### src/rtl/islemci_trafik_uretici_pkg.sv
// Shared types, widths and the test-pattern helper for the processor-side traffic generator.
package islemci_trafik_pkg;

   localparam int unsigned VERI_W        = 32;
   localparam int unsigned ADRES_W       = 32;
   localparam int unsigned HATA_SAYISI_W = 16;

   typedef enum logic [2:0] {
      BOSTA,
      YAZ,
      OKU_ISTEK,
      OKU_BEKLE,
      BITTI
   } durum_e;

   typedef struct packed {
      logic [ADRES_W-1:0] adres;
      logic [VERI_W-1:0]  veri;
      logic               yaz;
   } istek_t;

   // Pattern word for index i: 32-bit modulo sum, word aligned.
   function automatic logic [VERI_W-1:0] beklenen_veri(input logic [VERI_W-1:0]  taban,
                                                       input logic [ADRES_W-1:0] i);
      logic [VERI_W-1:0] toplam;
      toplam = taban + i;
      return toplam & 32'hFFFF_FFFC;
   endfunction

endpackage

### src/rtl/islemci_trafik_uretici_if.sv
// Request/response bus between the traffic generator (master) and the cache (slave).
interface islemci_trafik_uretici_if;
   import islemci_trafik_pkg::*;

   logic [ADRES_W-1:0] istek_adres_o;
   logic [VERI_W-1:0]  istek_veri_o;
   logic               istek_gecerli_o;
   logic               istek_yaz_o;
   logic               istek_hazir_i;
   logic [VERI_W-1:0]  cevap_veri_i;
   logic               cevap_gecerli_i;
   logic               cevap_hazir_o;

   modport master (
      output istek_adres_o, istek_veri_o, istek_gecerli_o, istek_yaz_o, cevap_hazir_o,
      input  istek_hazir_i, cevap_veri_i, cevap_gecerli_i
   );

   modport slave (
      input  istek_adres_o, istek_veri_o, istek_gecerli_o, istek_yaz_o, cevap_hazir_o,
      output istek_hazir_i, cevap_veri_i, cevap_gecerli_i
   );

endinterface

### src/rtl/islemci_trafik_uretici_cevap_denetleyici.sv
// Read-response checker: compares returned data with the pattern and keeps the error flag,
// saturating error count, first failing index and the read-timeout counter.
module cevap_denetleyici
   import islemci_trafik_pkg::*;
#(
   parameter logic [VERI_W-1:0] DESEN_TABAN = 32'hABCD_0000,
   parameter int unsigned       ZAMAN_ASIMI = 1024
) (
   input  logic                     clk_i,
   input  logic                     rst_i,
   input  logic                     temizle_i,
   input  logic                     bekle_i,
   input  logic                     zaman_temizle_i,
   input  logic                     cevap_al_i,
   input  logic [VERI_W-1:0]        cevap_veri_i,
   input  logic [ADRES_W-1:0]       indeks_i,
   output logic                     zaman_doldu_c_o,
   output logic                     hata_o,
   output logic [HATA_SAYISI_W-1:0] hata_sayisi_o,
   output logic [ADRES_W-1:0]       ilk_hata_adres_o,
   output logic                     zaman_asimi_o
);

   localparam int unsigned ZW = $clog2(ZAMAN_ASIMI + 1);

   logic [ZW-1:0]            zaman_q;
   logic                     hata_q;
   logic                     zaman_asimi_q;
   logic [HATA_SAYISI_W-1:0] hata_sayisi_q;
   logic [ADRES_W-1:0]       ilk_hata_q;
   logic                     uyusmazlik_c;
   logic                     hata_olay_c;

   assign uyusmazlik_c = cevap_al_i && (cevap_veri_i != beklenen_veri(DESEN_TABAN, indeks_i));
   // A response arriving on the expiry edge wins over the timeout.
   assign zaman_doldu_c_o = bekle_i && !cevap_al_i && (zaman_q == ZW'(ZAMAN_ASIMI - 1));
   assign hata_olay_c     = uyusmazlik_c || zaman_doldu_c_o;

   always_ff @(posedge clk_i) begin
      if (rst_i || temizle_i) begin
         zaman_q       <= '0;
         hata_q        <= 1'b0;
         zaman_asimi_q <= 1'b0;
         hata_sayisi_q <= '0;
         ilk_hata_q    <= '0;
      end else begin
         if (zaman_temizle_i) begin
            zaman_q <= '0;
         end else if (bekle_i && !cevap_al_i && !zaman_doldu_c_o) begin
            zaman_q <= zaman_q + ZW'(1);
         end
         if (hata_olay_c) begin
            hata_q <= 1'b1;
            if (hata_sayisi_q != '1) begin
               hata_sayisi_q <= hata_sayisi_q + HATA_SAYISI_W'(1);
            end
            if (!hata_q) begin
               ilk_hata_q <= indeks_i;
            end
         end
         if (zaman_doldu_c_o) begin
            zaman_asimi_q <= 1'b1;
         end
      end
   end

   assign hata_o           = hata_q;
   assign hata_sayisi_o    = hata_sayisi_q;
   assign ilk_hata_adres_o = ilk_hata_q;
   assign zaman_asimi_o    = zaman_asimi_q;

endmodule

### src/rtl/islemci_trafik_uretici.sv
// Processor-side traffic generator: writes a pattern over TEST_LEN addresses, reads it back
// one outstanding read at a time, and reports completion and errors.
module islemci_trafik_uretici
   import islemci_trafik_pkg::*;
#(
   parameter int unsigned       TEST_LEN    = 16384,
   parameter logic [VERI_W-1:0] DESEN_TABAN = 32'hABCD_0000,
   parameter int unsigned       ZAMAN_ASIMI = 1024
) (
   input  logic                     clk_i,
   input  logic                     rst_i,
   input  logic                     baslat_i,
   islemci_trafik_uretici_if.master bus,
   output logic                     bitti_o,
   output logic                     hata_o,
   output logic [HATA_SAYISI_W-1:0] hata_sayisi_o,
   output logic [ADRES_W-1:0]       ilk_hata_adres_o,
   output logic                     zaman_asimi_o
);

   localparam int unsigned IW = $clog2(TEST_LEN) + 1;

   durum_e        durum_q;
   logic [IW-1:0] i_q;
   istek_t        istek_q;
   logic          gecerli_q;
   logic          bitti_q;
   logic          cevap_hazir_q;

   logic [IW-1:0] i_sonraki_c;
   logic          son_c;
   logic          istek_kabul_c;
   logic          cevap_al_c;
   logic          temizle_c;
   logic          zaman_doldu_c;

   assign i_sonraki_c   = i_q + IW'(1);
   assign son_c         = (i_q == IW'(TEST_LEN - 1));
   assign istek_kabul_c = gecerli_q && bus.istek_hazir_i;
   assign cevap_al_c    = (durum_q == OKU_BEKLE) && bus.cevap_gecerli_i && cevap_hazir_q;
   assign temizle_c     = ((durum_q == BOSTA) || (durum_q == BITTI)) && baslat_i;

   // Sequencer and request path; request fields only change on acceptance or state entry.
   always_ff @(posedge clk_i) begin
      if (rst_i) begin
         durum_q       <= BOSTA;
         i_q           <= '0;
         istek_q       <= '0;
         gecerli_q     <= 1'b0;
         bitti_q       <= 1'b0;
         cevap_hazir_q <= 1'b0;
      end else begin
         cevap_hazir_q <= 1'b1;
         case (durum_q)
            BOSTA, BITTI: begin
               if (baslat_i) begin
                  durum_q       <= YAZ;
                  i_q           <= '0;
                  gecerli_q     <= 1'b1;
                  bitti_q       <= 1'b0;
                  istek_q.adres <= '0;
                  istek_q.veri  <= beklenen_veri(DESEN_TABAN, '0);
                  istek_q.yaz   <= 1'b1;
               end
            end
            YAZ: begin
               if (istek_kabul_c) begin
                  if (son_c) begin
                     durum_q       <= OKU_ISTEK;
                     i_q           <= '0;
                     istek_q.adres <= '0;
                     istek_q.veri  <= '0;
                     istek_q.yaz   <= 1'b0;
                  end else begin
                     i_q           <= i_sonraki_c;
                     istek_q.adres <= ADRES_W'(i_sonraki_c);
                     istek_q.veri  <= beklenen_veri(DESEN_TABAN, ADRES_W'(i_sonraki_c));
                  end
               end
            end
            OKU_ISTEK: begin
               if (istek_kabul_c) begin
                  durum_q   <= OKU_BEKLE;
                  gecerli_q <= 1'b0;
               end
            end
            OKU_BEKLE: begin
               if (cevap_al_c) begin
                  if (son_c) begin
                     durum_q <= BITTI;
                     bitti_q <= 1'b1;
                  end else begin
                     durum_q       <= OKU_ISTEK;
                     i_q           <= i_sonraki_c;
                     gecerli_q     <= 1'b1;
                     istek_q.adres <= ADRES_W'(i_sonraki_c);
                  end
               end else if (zaman_doldu_c) begin
                  durum_q <= BITTI;
                  bitti_q <= 1'b1;
               end
            end
            default: begin
               durum_q   <= BOSTA;
               gecerli_q <= 1'b0;
            end
         endcase
      end
   end

   cevap_denetleyici #(
      .DESEN_TABAN (DESEN_TABAN),
      .ZAMAN_ASIMI (ZAMAN_ASIMI)
   ) u_cevap_denetleyici (
      .clk_i            (clk_i),
      .rst_i            (rst_i),
      .temizle_i        (temizle_c),
      .bekle_i          (durum_q == OKU_BEKLE),
      .zaman_temizle_i  ((durum_q == OKU_ISTEK) && istek_kabul_c),
      .cevap_al_i       (cevap_al_c),
      .cevap_veri_i     (bus.cevap_veri_i),
      .indeks_i         (ADRES_W'(i_q)),
      .zaman_doldu_c_o  (zaman_doldu_c),
      .hata_o           (hata_o),
      .hata_sayisi_o    (hata_sayisi_o),
      .ilk_hata_adres_o (ilk_hata_adres_o),
      .zaman_asimi_o    (zaman_asimi_o)
   );

   assign bus.istek_adres_o   = istek_q.adres;
   assign bus.istek_veri_o    = istek_q.veri;
   assign bus.istek_yaz_o     = istek_q.yaz;
   assign bus.istek_gecerli_o = gecerli_q;
   assign bus.cevap_hazir_o   = cevap_hazir_q;
   assign bitti_o             = bitti_q;

endmodule

### src/flat_wrapper.sv
// flat-port wrapper written by rule: the top's interface ports become plain ports
module islemci_trafik_uretici_flat import islemci_trafik_pkg::*;
#(
   parameter int unsigned       TEST_LEN    = 16384,
   parameter logic [VERI_W-1:0] DESEN_TABAN = 32'hABCD_0000,
   parameter int unsigned       ZAMAN_ASIMI = 1024
)
  (clk_i, rst_i, baslat_i, bitti_o, hata_o, hata_sayisi_o, ilk_hata_adres_o, zaman_asimi_o, bus_istek_adres_o, bus_istek_veri_o, bus_istek_gecerli_o, bus_istek_yaz_o, bus_cevap_hazir_o, bus_istek_hazir_i, bus_cevap_veri_i, bus_cevap_gecerli_i);
  islemci_trafik_uretici_if bus_i ();
  input  logic clk_i;
  input  logic rst_i;
  input  logic baslat_i;
  output logic bitti_o;
  output logic hata_o;
  output logic [HATA_SAYISI_W-1:0] hata_sayisi_o;
  output logic [ADRES_W-1:0] ilk_hata_adres_o;
  output logic zaman_asimi_o;
  output wire logic [$bits(bus_i.istek_adres_o)-1:0] bus_istek_adres_o;
  output wire logic [$bits(bus_i.istek_veri_o)-1:0] bus_istek_veri_o;
  output wire logic [$bits(bus_i.istek_gecerli_o)-1:0] bus_istek_gecerli_o;
  output wire logic [$bits(bus_i.istek_yaz_o)-1:0] bus_istek_yaz_o;
  output wire logic [$bits(bus_i.cevap_hazir_o)-1:0] bus_cevap_hazir_o;
  input wire logic [$bits(bus_i.istek_hazir_i)-1:0] bus_istek_hazir_i;
  input wire logic [$bits(bus_i.cevap_veri_i)-1:0] bus_cevap_veri_i;
  input wire logic [$bits(bus_i.cevap_gecerli_i)-1:0] bus_cevap_gecerli_i;
  assign bus_istek_adres_o = bus_i.istek_adres_o;
  assign bus_istek_veri_o = bus_i.istek_veri_o;
  assign bus_istek_gecerli_o = bus_i.istek_gecerli_o;
  assign bus_istek_yaz_o = bus_i.istek_yaz_o;
  assign bus_cevap_hazir_o = bus_i.cevap_hazir_o;
  assign bus_i.istek_hazir_i = bus_istek_hazir_i;
  assign bus_i.cevap_veri_i = bus_cevap_veri_i;
  assign bus_i.cevap_gecerli_i = bus_cevap_gecerli_i;
  islemci_trafik_uretici #(.TEST_LEN(TEST_LEN), .DESEN_TABAN(DESEN_TABAN), .ZAMAN_ASIMI(ZAMAN_ASIMI)) u_core (.clk_i(clk_i), .rst_i(rst_i), .baslat_i(baslat_i), .bus(bus_i), .bitti_o(bitti_o), .hata_o(hata_o), .hata_sayisi_o(hata_sayisi_o), .ilk_hata_adres_o(ilk_hata_adres_o), .zaman_asimi_o(zaman_asimi_o));
endmodule
### config.mk
export PLATFORM = ihp-sg13g2
export DESIGN_NAME = islemci_trafik_uretici_flat
export DESIGN_NICKNAME = d
export VERILOG_FILES = /design/src/rtl/islemci_trafik_uretici_pkg.sv /design/src/rtl/islemci_trafik_uretici_if.sv /design/src/rtl/islemci_trafik_uretici_cevap_denetleyici.sv /design/src/rtl/islemci_trafik_uretici.sv /design/src/flat_wrapper.sv
export SDC_FILE = /design/constraint.sdc
export NUM_CORES = 1
export LEC_CHECK = 0
export ABC_AREA = 1
export BUFFER_PORTS_ARGS = -buffer_cell sg13g2_buf_2
export CAP_MARGIN = 30
export CELL_PAD_IN_SITES_DETAIL_PLACEMENT = 2
export CELL_PAD_IN_SITES_GLOBAL_PLACEMENT = 2
export CORE_ASPECT_RATIO = 1.2
export CORE_MARGIN = 18
export CORE_UTILIZATION = 37
export DETAILED_ROUTE_END_ITERATION = 12
export PLACE_DENSITY_LB_ADDON = 0.1
export SETUP_SLACK_MARGIN = 0.2
export SLEW_MARGIN = 20
export SYNTH_ARGS = -nofsm -noshare
export SYNTH_HDL_FRONTEND = slang
export SYNTH_HIERARCHICAL = 1
export SYNTH_SLANG_ARGS = --single-unit
### constraint.sdc
create_clock -name clk_i -period 2.8 [get_ports clk_i]
set_input_delay 0.14 -clock clk_i [delete_from_list [all_inputs] [get_ports clk_i]]
set_output_delay 0.14 -clock clk_i [all_outputs]
set_load 0.01 [all_outputs]
==> impl_metrics.csv, run 1 <==
group,metric,value,unit
finish,final_area,0.0137,mm2
place,place_congestion,0.558,
finish,drive_gt1_frac,0.204,
finish,n_antenna_cell,0,
worst_setup_path,crit_family,"simple AND/OR/NAND/NOR gates",
clock_network,cts_tree,"done",
detailed_routing,totalWireLength,26700,um
power_and_ir_drop,share_seq_of_total_power,0.460,
sta,drv_fanout,1,
power_and_ir_drop,p_total,4.51,mW
synth,synth_area_leaders,"dfrbpq_1, nand2_1, nor2_1",
grt,antenna_found_initial,0,
run,drv_cap,0,
synth,ys_seq_area_frac,0.431,
synth,synth_flop_cell,"dfrbpq_1",
sta,finalSetupViolCount,0,
detailed_routing,dr_wl_metal3,11100,um
power_and_ir_drop,p_sw,1.26,mW
detailed_routing,vias,5292,
grt,grt_max_degree,17,
outcome,outcome,"complete, but fails checks",
worst_setup_path,path_buf_inv,2,
clock_network,cts_sinks,97,
worst_setup_path,startpoint_type,"flip-flop",
worst_setup_path,cp.arrival,2430,ps
worst_setup_path,crit_path_end,"u_core/u_cevap_denetleyici/hata_sayisi_o[13]",
sta,fin_crit_sh,0.805,
sta,setup_ws,546,ps
floorplanning,io_pins,155,
place,portBuffers,128,
detailed_routing,wl_metal2,15500,um
synth,syn_inst,795,
worst_setup_path,r2r-start,"u_core/i_q[6]",
place,place_area,0.0128,mm2
worst_setup_path,criticalPathCategory,"flip-flop to flip-flop",
worst_setup_path,r2r_setup_slack,550,ps
worst_hold_path,hold_class,"primary input to flip-flop",
finish,final_common_cell,"nand2_1",
detailed_routing,postRouteAntennaNets,0,
floorplanning,die-area,0.0435,mm2
floorplanning,die_w,193,um
detailed_routing,wl_metal4,178,um
worst_setup_path,crit_chain,"xnor2_1, nand3_1, nor2_1, nand2_1, nor3_1, nand3_1, nor2_1, nand2_1, nor2_1, nand2_2, nor2_2, nand3_1, nand2_2, nand2_2, buf_2, buf_1, nand2_1, nand2_1, nand2_2, nor2_2",
worst_setup_path,critPathMaxStageDelay,290,ps
power_and_ir_drop,power_density,330,mW/mm2
synth,yosys_warnings,5,
place,post-place-ws,539,ps
worst_setup_path,reg2regPathDepth,20,
sta,final_hold_viol_count,0,
place,dp_hpwl,21700,um
sta,maxClockFrequency,0.444,GHz
detailed_routing,wl_per_cell,24.4,um
worst_setup_path,cp_max_fo,8,
floorplanning,core_area,0.0291,mm2
finish,area_growth,24.2,%
grt,grt_pass1_wl,41600,um
worst_setup_path,r2r_end,"u_core/u_cevap_denetleyici/hata_sayisi_o[13]",
worst_setup_path,worstSetupEndpointType,"flip-flop",
power_and_ir_drop,comb_power_share,0.247,
detailed_routing,drt-vias-per-instance,4.82,
clock_network,cts_buffers,17,
clock_network,htree_levels,4,
finish,utilization,0.470,
power_and_ir_drop,power.clock.fraction,0.294,
sta,fin_hold_ws,228,ps
clock_network,root_buffer,"buf_8",
worst_setup_path,crit_required,2980,ps
synth,synth-seq-cells,97,
power_and_ir_drop,vdd_ir_drop_max,14.1,mV
worst_setup_path,path_depth,20,
synth,synth_area_per_cell,13.9,um2
clock_network,clockBufferDepth,2,
floorplanning,num_rows,49,
detailed_routing,drc,0,
synth,synth_top_cell_by_area,"dfrbpq_1",
sta,tightest_slew,358,ps
clock_network,clk_latency,300,ps
floorplanning,die_h,225,um
grt,grt_pass1_vias,6080,
finish,final_cell_mix,"nand2_1, buf_2, inv_1",
synth,synth_top_area_frac,0.431,
place,placedCellCount,1064,
floorplanning,start_util,0.379,
worst_hold_path,whs_path_depth,5,
power_and_ir_drop,switching_share,0.279,
power_and_ir_drop,leakage,968,nW
synth,yosysUniqueCellTypes,34,
power_and_ir_drop,internal_power,3.25,mW
worst_setup_path,cp_slowest_cell,"dfrbpq_1",
grt,gr-total-overflow,0,
worst_setup_path,worstSetupStartpoint,"u_core/i_q[6]",
clock_network,clk_pin_slew,30,ps
detailed_routing,drt-initial-drc-count,160,
sta,setup_tns,0,ps
sta,slew_viol_final,0,
synth,syn_area,0.0110,mm2
sta,finClkSkew,3.20,ps
finish,nets,1121,
sta,period_needed,2250,ps
sta,rsz0062_at_grt,"false",
finish,final_cells,1097,
floorplanning,tapCellCount,0,
grt,grt_use_total,0.0833,
outcome,violations,"max-fanout violations",
detailed_routing,first_pass_iters,4,
sta,slew_headroom,0.857,
power groups by stage:
stage	Clock [mW]	Sequential (mW)	Combinational, mW
after floorplan	0	2.09	0.821
after global placement	0	2.09	1.09
after detailed placement	0	2.09	1.10
after CTS	1.35	2.08	1.12
after global routing	1.41	2.08	1.26
final	1.32	2.07	1.11
layer usage:
| layer | part of all wire | vias to the layer above | global-route usage |
|---|---|---|---|
| Metal1 | - | 2965 | - |
| Metal2 | 0.58 | 2299 | 0.213 |
| Metal4 | 0.0067 | 2 | 0.00119 |
| Metal5 | 0.00026 | - | 0 |
| Metal3 | 0.41 | 26 | 0.127 |
worst min-delay path: stages:
cell and delay [ps]:
buf_2 60, nor2_1 90, nor3_1 80, a21oi_1 80, nor2_1 30
synth_stat cells (7+ instances only):
| cell | count |
|---|---|
| a21oi_2 | 7 |
| inv_1 | 90 |
| buf_16 | 7 |
| nand3_1 | 75 |
| nor3_1 | 23 |
| xor2_1 | 7 |
| nor2_1 | 100 |
| dfrbpq_1 | 97 |
| and2_1 | 9 |
| a21oi_1 | 50 |
| buf_1 | 41 |
| o21ai_1 | 7 |
| nand2_1 | 132 |
| nand2_2 | 27 |
| nor2_2 | 35 |
| xnor2_1 | 28 |
| nor2b_1 | 13 |
state kept, by name (all words and copies together), names as in the netlist:
signal / count
u_core/bitti_o: 1
u_core/bus.cevap_hazir_o: 1
u_core/bus.istek_adres_o: 1
u_core/bus.istek_gecerli_o: 1
u_core/bus.istek_veri_o: 14
u_core/bus.istek_yaz_o: 1
u_core/durum_q: 3
u_core/i_q: 14
u_core/u_cevap_denetleyici/hata_o: 1
u_core/u_cevap_denetleyici/hata_sayisi_o: 16
u_core/u_cevap_denetleyici/ilk_hata_adres_o: 32
u_core/u_cevap_denetleyici/zaman_asimi_o: 1
u_core/u_cevap_denetleyici/zaman_q: 11
how the worst min path moves through the flow:
stage / slack [ps] / from / end
finish: 230 / baslat_i / u_core/bus.istek_gecerli_o
global route: 230 / baslat_i / u_core/bus.istek_gecerli_o
CTS: 210 / baslat_i / u_core/bus.istek_gecerli_o
detailed placement: 290 / u_core/u_cevap_denetleyici/hata_sayisi_o[3] / u_core/u_cevap_denetleyici/hata_sayisi_o[3]
global placement: 290 / u_core/u_cevap_denetleyici/zaman_asimi_o / u_core/u_cevap_denetleyici/zaman_asimi_o
floorplan: 250 / rst_i / u_core/bus.cevap_hazir_o
cell families after synthesis:
family / Yosys count / synth area share
other: 3 / 0.00198
buffers and inverters: 157 / 0.125
AOI/OAI and AO/OA: 70 / 0.0624
DFF: 97 / 0.431
and+or+nand+nor: 433 / 0.333
xor gates and xnor gates: 35 / 0.0461
area by class of cell:
cell class                      count  area [um2]
Fill cell                        2101       15400
Multi-Input combinational cell    538        4870
Tie cell                          161        1170
Inverter                           94         544
Clock inverter                     15        81.6
Timing Repair Buffer              175        1510
Sequential cell                    97        4750
Clock buffer                       17         749
what timing repair did:
item,in CTS,in global routing
setup buffers,0,0
hold buffers,1,0
endpoints found under the hold margin,3,0
resized for setup,0,0
(Power assumes the default switching activity.)
==> inputs of run 2 (changes only) <==
--- a/config.mk
+++ b/config.mk
@@ -12,7 +12,7 @@
 export CELL_PAD_IN_SITES_GLOBAL_PLACEMENT = 2
 export CORE_ASPECT_RATIO = 1.2
 export CORE_MARGIN = 18
-export CORE_UTILIZATION = 37
+export CORE_UTILIZATION = 35
 export DETAILED_ROUTE_END_ITERATION = 12
 export PLACE_DENSITY_LB_ADDON = 0.1
 export SETUP_SLACK_MARGIN = 0.2
==> constraint.sdc (replaced) <==
create_clock -name clk_i -period 2.35 [get_ports clk_i]
set_input_delay 0.1175 -clock clk_i [delete_from_list [all_inputs] [get_ports clk_i]]
set_output_delay 0.1175 -clock clk_i [all_outputs]
set_load 0.01 [all_outputs]
==> impl_metrics.csv, run 2 (synthesized netlist as in run 1, its figures left out) <==
group,metric,value,unit
outcome,outcome,"complete, but fails checks",
outcome,violations,"max-fanout violations",
worst_setup_path,criticalPathCategory,"flip-flop to flip-flop",
detailed_routing,wl_per_cell,24.4,um
clock_network,cts_tree,"done",
floorplanning,start_util,0.354,
run,drv_cap,0,
sta,slew_viol_final,0,
sta,fin_hold_ws,80.3,ps
detailed_routing,drc,0,
worst_setup_path,worstSetupStartpoint,"u_core/u_cevap_denetleyici/hata_sayisi_o[0]",
worst_setup_path,crit_path_end,"u_core/u_cevap_denetleyici/hata_sayisi_o[10]",
worst_setup_path,r2r_setup_slack,190,ps
grt,grt_max_degree,17,
detailed_routing,wl_metal2,15900,um
clock_network,cts_sinks,97,
floorplanning,tapCellCount,0,
finish,final_cell_mix,"buf_2, nand2_1, inv_1",
worst_setup_path,r2r-start,"u_core/u_cevap_denetleyici/hata_sayisi_o[0]",
worst_setup_path,cp_slowest_cell,"dfrbpq_1",
detailed_routing,drt-initial-drc-count,263,
sta,maxClockFrequency,0.464,GHz
finish,final_common_cell,"buf_2",
finish,fillers,2227,
finish,final_area,0.0139,mm2
sta,finClkSkew,7.78,ps
sta,tightest_slew,302,ps
detailed_routing,wl_metal4,342,um
clock_network,htree_levels,4,
finish,drive_gt1_frac,0.224,
sta,period_needed,2160,ps
finish,n_antenna_cell,0,
worst_setup_path,path_buf_inv,5,
clock_network,root_buffer,"buf_8",
worst_setup_path,crit_family,"simple AND/OR/NAND/NOR gates",
worst_setup_path,crit_required,2530,ps
detailed_routing,first_pass_iters,4,
worst_setup_path,cp.arrival,2340,ps
grt,grt_pass1_vias,6006,
worst_setup_path,startpoint_type,"flip-flop",
grt,grt_use_total,0.0800,
worst_setup_path,path_depth,21,
sta,rsz0062_at_grt,"true",
worst_setup_path,reg2regPathDepth,21,
sta,setup_tns,0,ps
finish,largest_reg_flops,32,
floorplanning,io_pins,155,
sta,fin_crit_sh,0.918,
worst_setup_path,cp_max_fo,6,
detailed_routing,dr_wl_metal3,11100,um
power_and_ir_drop,vdd_ir_drop_max,7.64,mV
finish,nets,1145,
worst_setup_path,worstSetupEndpointType,"flip-flop",
clock_network,cts_buffers,17,
detailed_routing,totalWireLength,27300,um
sta,final_hold_viol_count,0,
detailed_routing,drt-vias-per-instance,4.82,
worst_setup_path,critPathMaxStageDelay,190,ps
place,place_congestion,0.529,
finish,area_growth,26.6,%
detailed_routing,postRouteAntennaNets,0,
worst_setup_path,r2r_end,"u_core/u_cevap_denetleyici/hata_sayisi_o[10]",
detailed_routing,vias,5407,
grt,antenna_found_initial,0,
grt,gr-total-overflow,0,
power_and_ir_drop,p_total,5.41,mW
grt,grt_pass1_wl,41100,um
floorplanning,core_area,0.0311,mm2
clock_network,clk_pin_slew,30,ps
sta,slew_headroom,0.879,
floorplanning,num_rows,51,
sta,finalSetupViolCount,0,
clock_network,clockBufferDepth,2,
clock_network,clk_latency,310,ps
place,portBuffers,128,
worst_hold_path,hold_class,"primary input to flip-flop",
floorplanning,die_w,198,um
worst_setup_path,crit_chain,"nand2_1, inv_1, nand2_2, inv_1, nand2_1, inv_1, nand2_2, nor3_1, inv_1, nor2_2, and2_2, nand3_1, nor2b_2, nand2_2, nor2_2, nand2_2, nor2_2, buf_2, nor2_1, a21oi_2, nor2b_1",
place,place_area,0.0129,mm2
power_and_ir_drop,leakage,1090,nW
floorplanning,die-area,0.0456,mm2
power_and_ir_drop,power_density,388,mW/mm2
sta,drv_fanout,1,
floorplanning,die_h,230,um
place,dp_hpwl,21900,um
==> run 2: cell types whose count changed in the layout (fill, tap and decap cells not counted), sizes merged <==
cell / previous run / this run
buf: 191 / 216
dlygate4sd3: 1 / 0
==> run 2: layer usage <==
layer   part of all wire  vias up  global-route usage
Metal5                 0        -                   0
Metal4             0.013        0                   0
Metal3              0.41       55               0.118
Metal2              0.58     2334               0.214
Metal1                 -     3018                   -
==> run 2: how the worst min path moves through the flow <==
| stage | from | end | slack, ps | cells past startpoint |
|---|---|---|---|---|
| 2_1_floorplan | rst_i | u_core/bus.cevap_hazir_o | 230 | 1 |
| 3_3_place_gp | u_core/u_cevap_denetleyici/zaman_asimi_o | u_core/u_cevap_denetleyici/zaman_asimi_o | 280 | 2 |
| 3_5_place_dp | u_core/u_cevap_denetleyici/zaman_asimi_o | u_core/u_cevap_denetleyici/zaman_asimi_o | 290 | 2 |
| 4_1_cts | rst_i | u_core/bus.cevap_hazir_o | 70 | 2 |
| 5_1_grt | rst_i | u_core/bus.cevap_hazir_o | 70 | 2 |
| 6_report | rst_i | u_core/bus.cevap_hazir_o | 80 | 2 |
==> run 2: worst register-to-register path, stage by stage (launching register included) <==
cell and delay, ps:
dfrbpq_1 190, nand2_1 70, inv_1 50, nand2_2 50, inv_1 40, nand2_1 70
inv_1 50, nand2_2 70, nor3_1 160, inv_1 110, nor2_2 90, and2_2 120
nand3_1 130, nor2b_2 90, nand2_2 70, nor2_2 80, nand2_2 60, nor2_2 150
buf_2 130, nor2_1 60, a21oi_2 70, nor2b_1 110
==> run 2: power by group <==
part / switching [mW] / total, mW / internal [mW]
combinational: 0.899 / 1.34 / 0.443
sequential: 0.0722 / 2.47 / 2.40
clock: 0.558 / 1.60 / 1.04
==> run 2: cell type report <==
type	count	area [um2]	area share
Inverter	94	552	0.0396
Tie cell	161	1170	0.0838
Sequential cell	97	4760	0.341
Multi-Input combinational cell	538	4900	0.352
Clock inverter	15	81.6	0.00586
Timing Repair Buffer	199	1730	0.124
Clock buffer	17	749	0.0538
==> run 2: what timing repair did <==
item / CTS / global route
setup buffers: 0 / 15
pin swaps: 0 / 7
cloned: 0 / 0
hold buffers: 0 / 0
gates resized for setup: 3 / 25
setup endpoints to repair: 41 / 65
==> run 2: through the flow <==
stage	util	worst slack, ps	instances
final	0.448	193	1121
after global routing	0.448	-49.8	1121
after CTS	0.442	217	1106
after detailed placement	0.415	117	1074
after global placement	0.415	244	1074
after floorplan	-	484	953
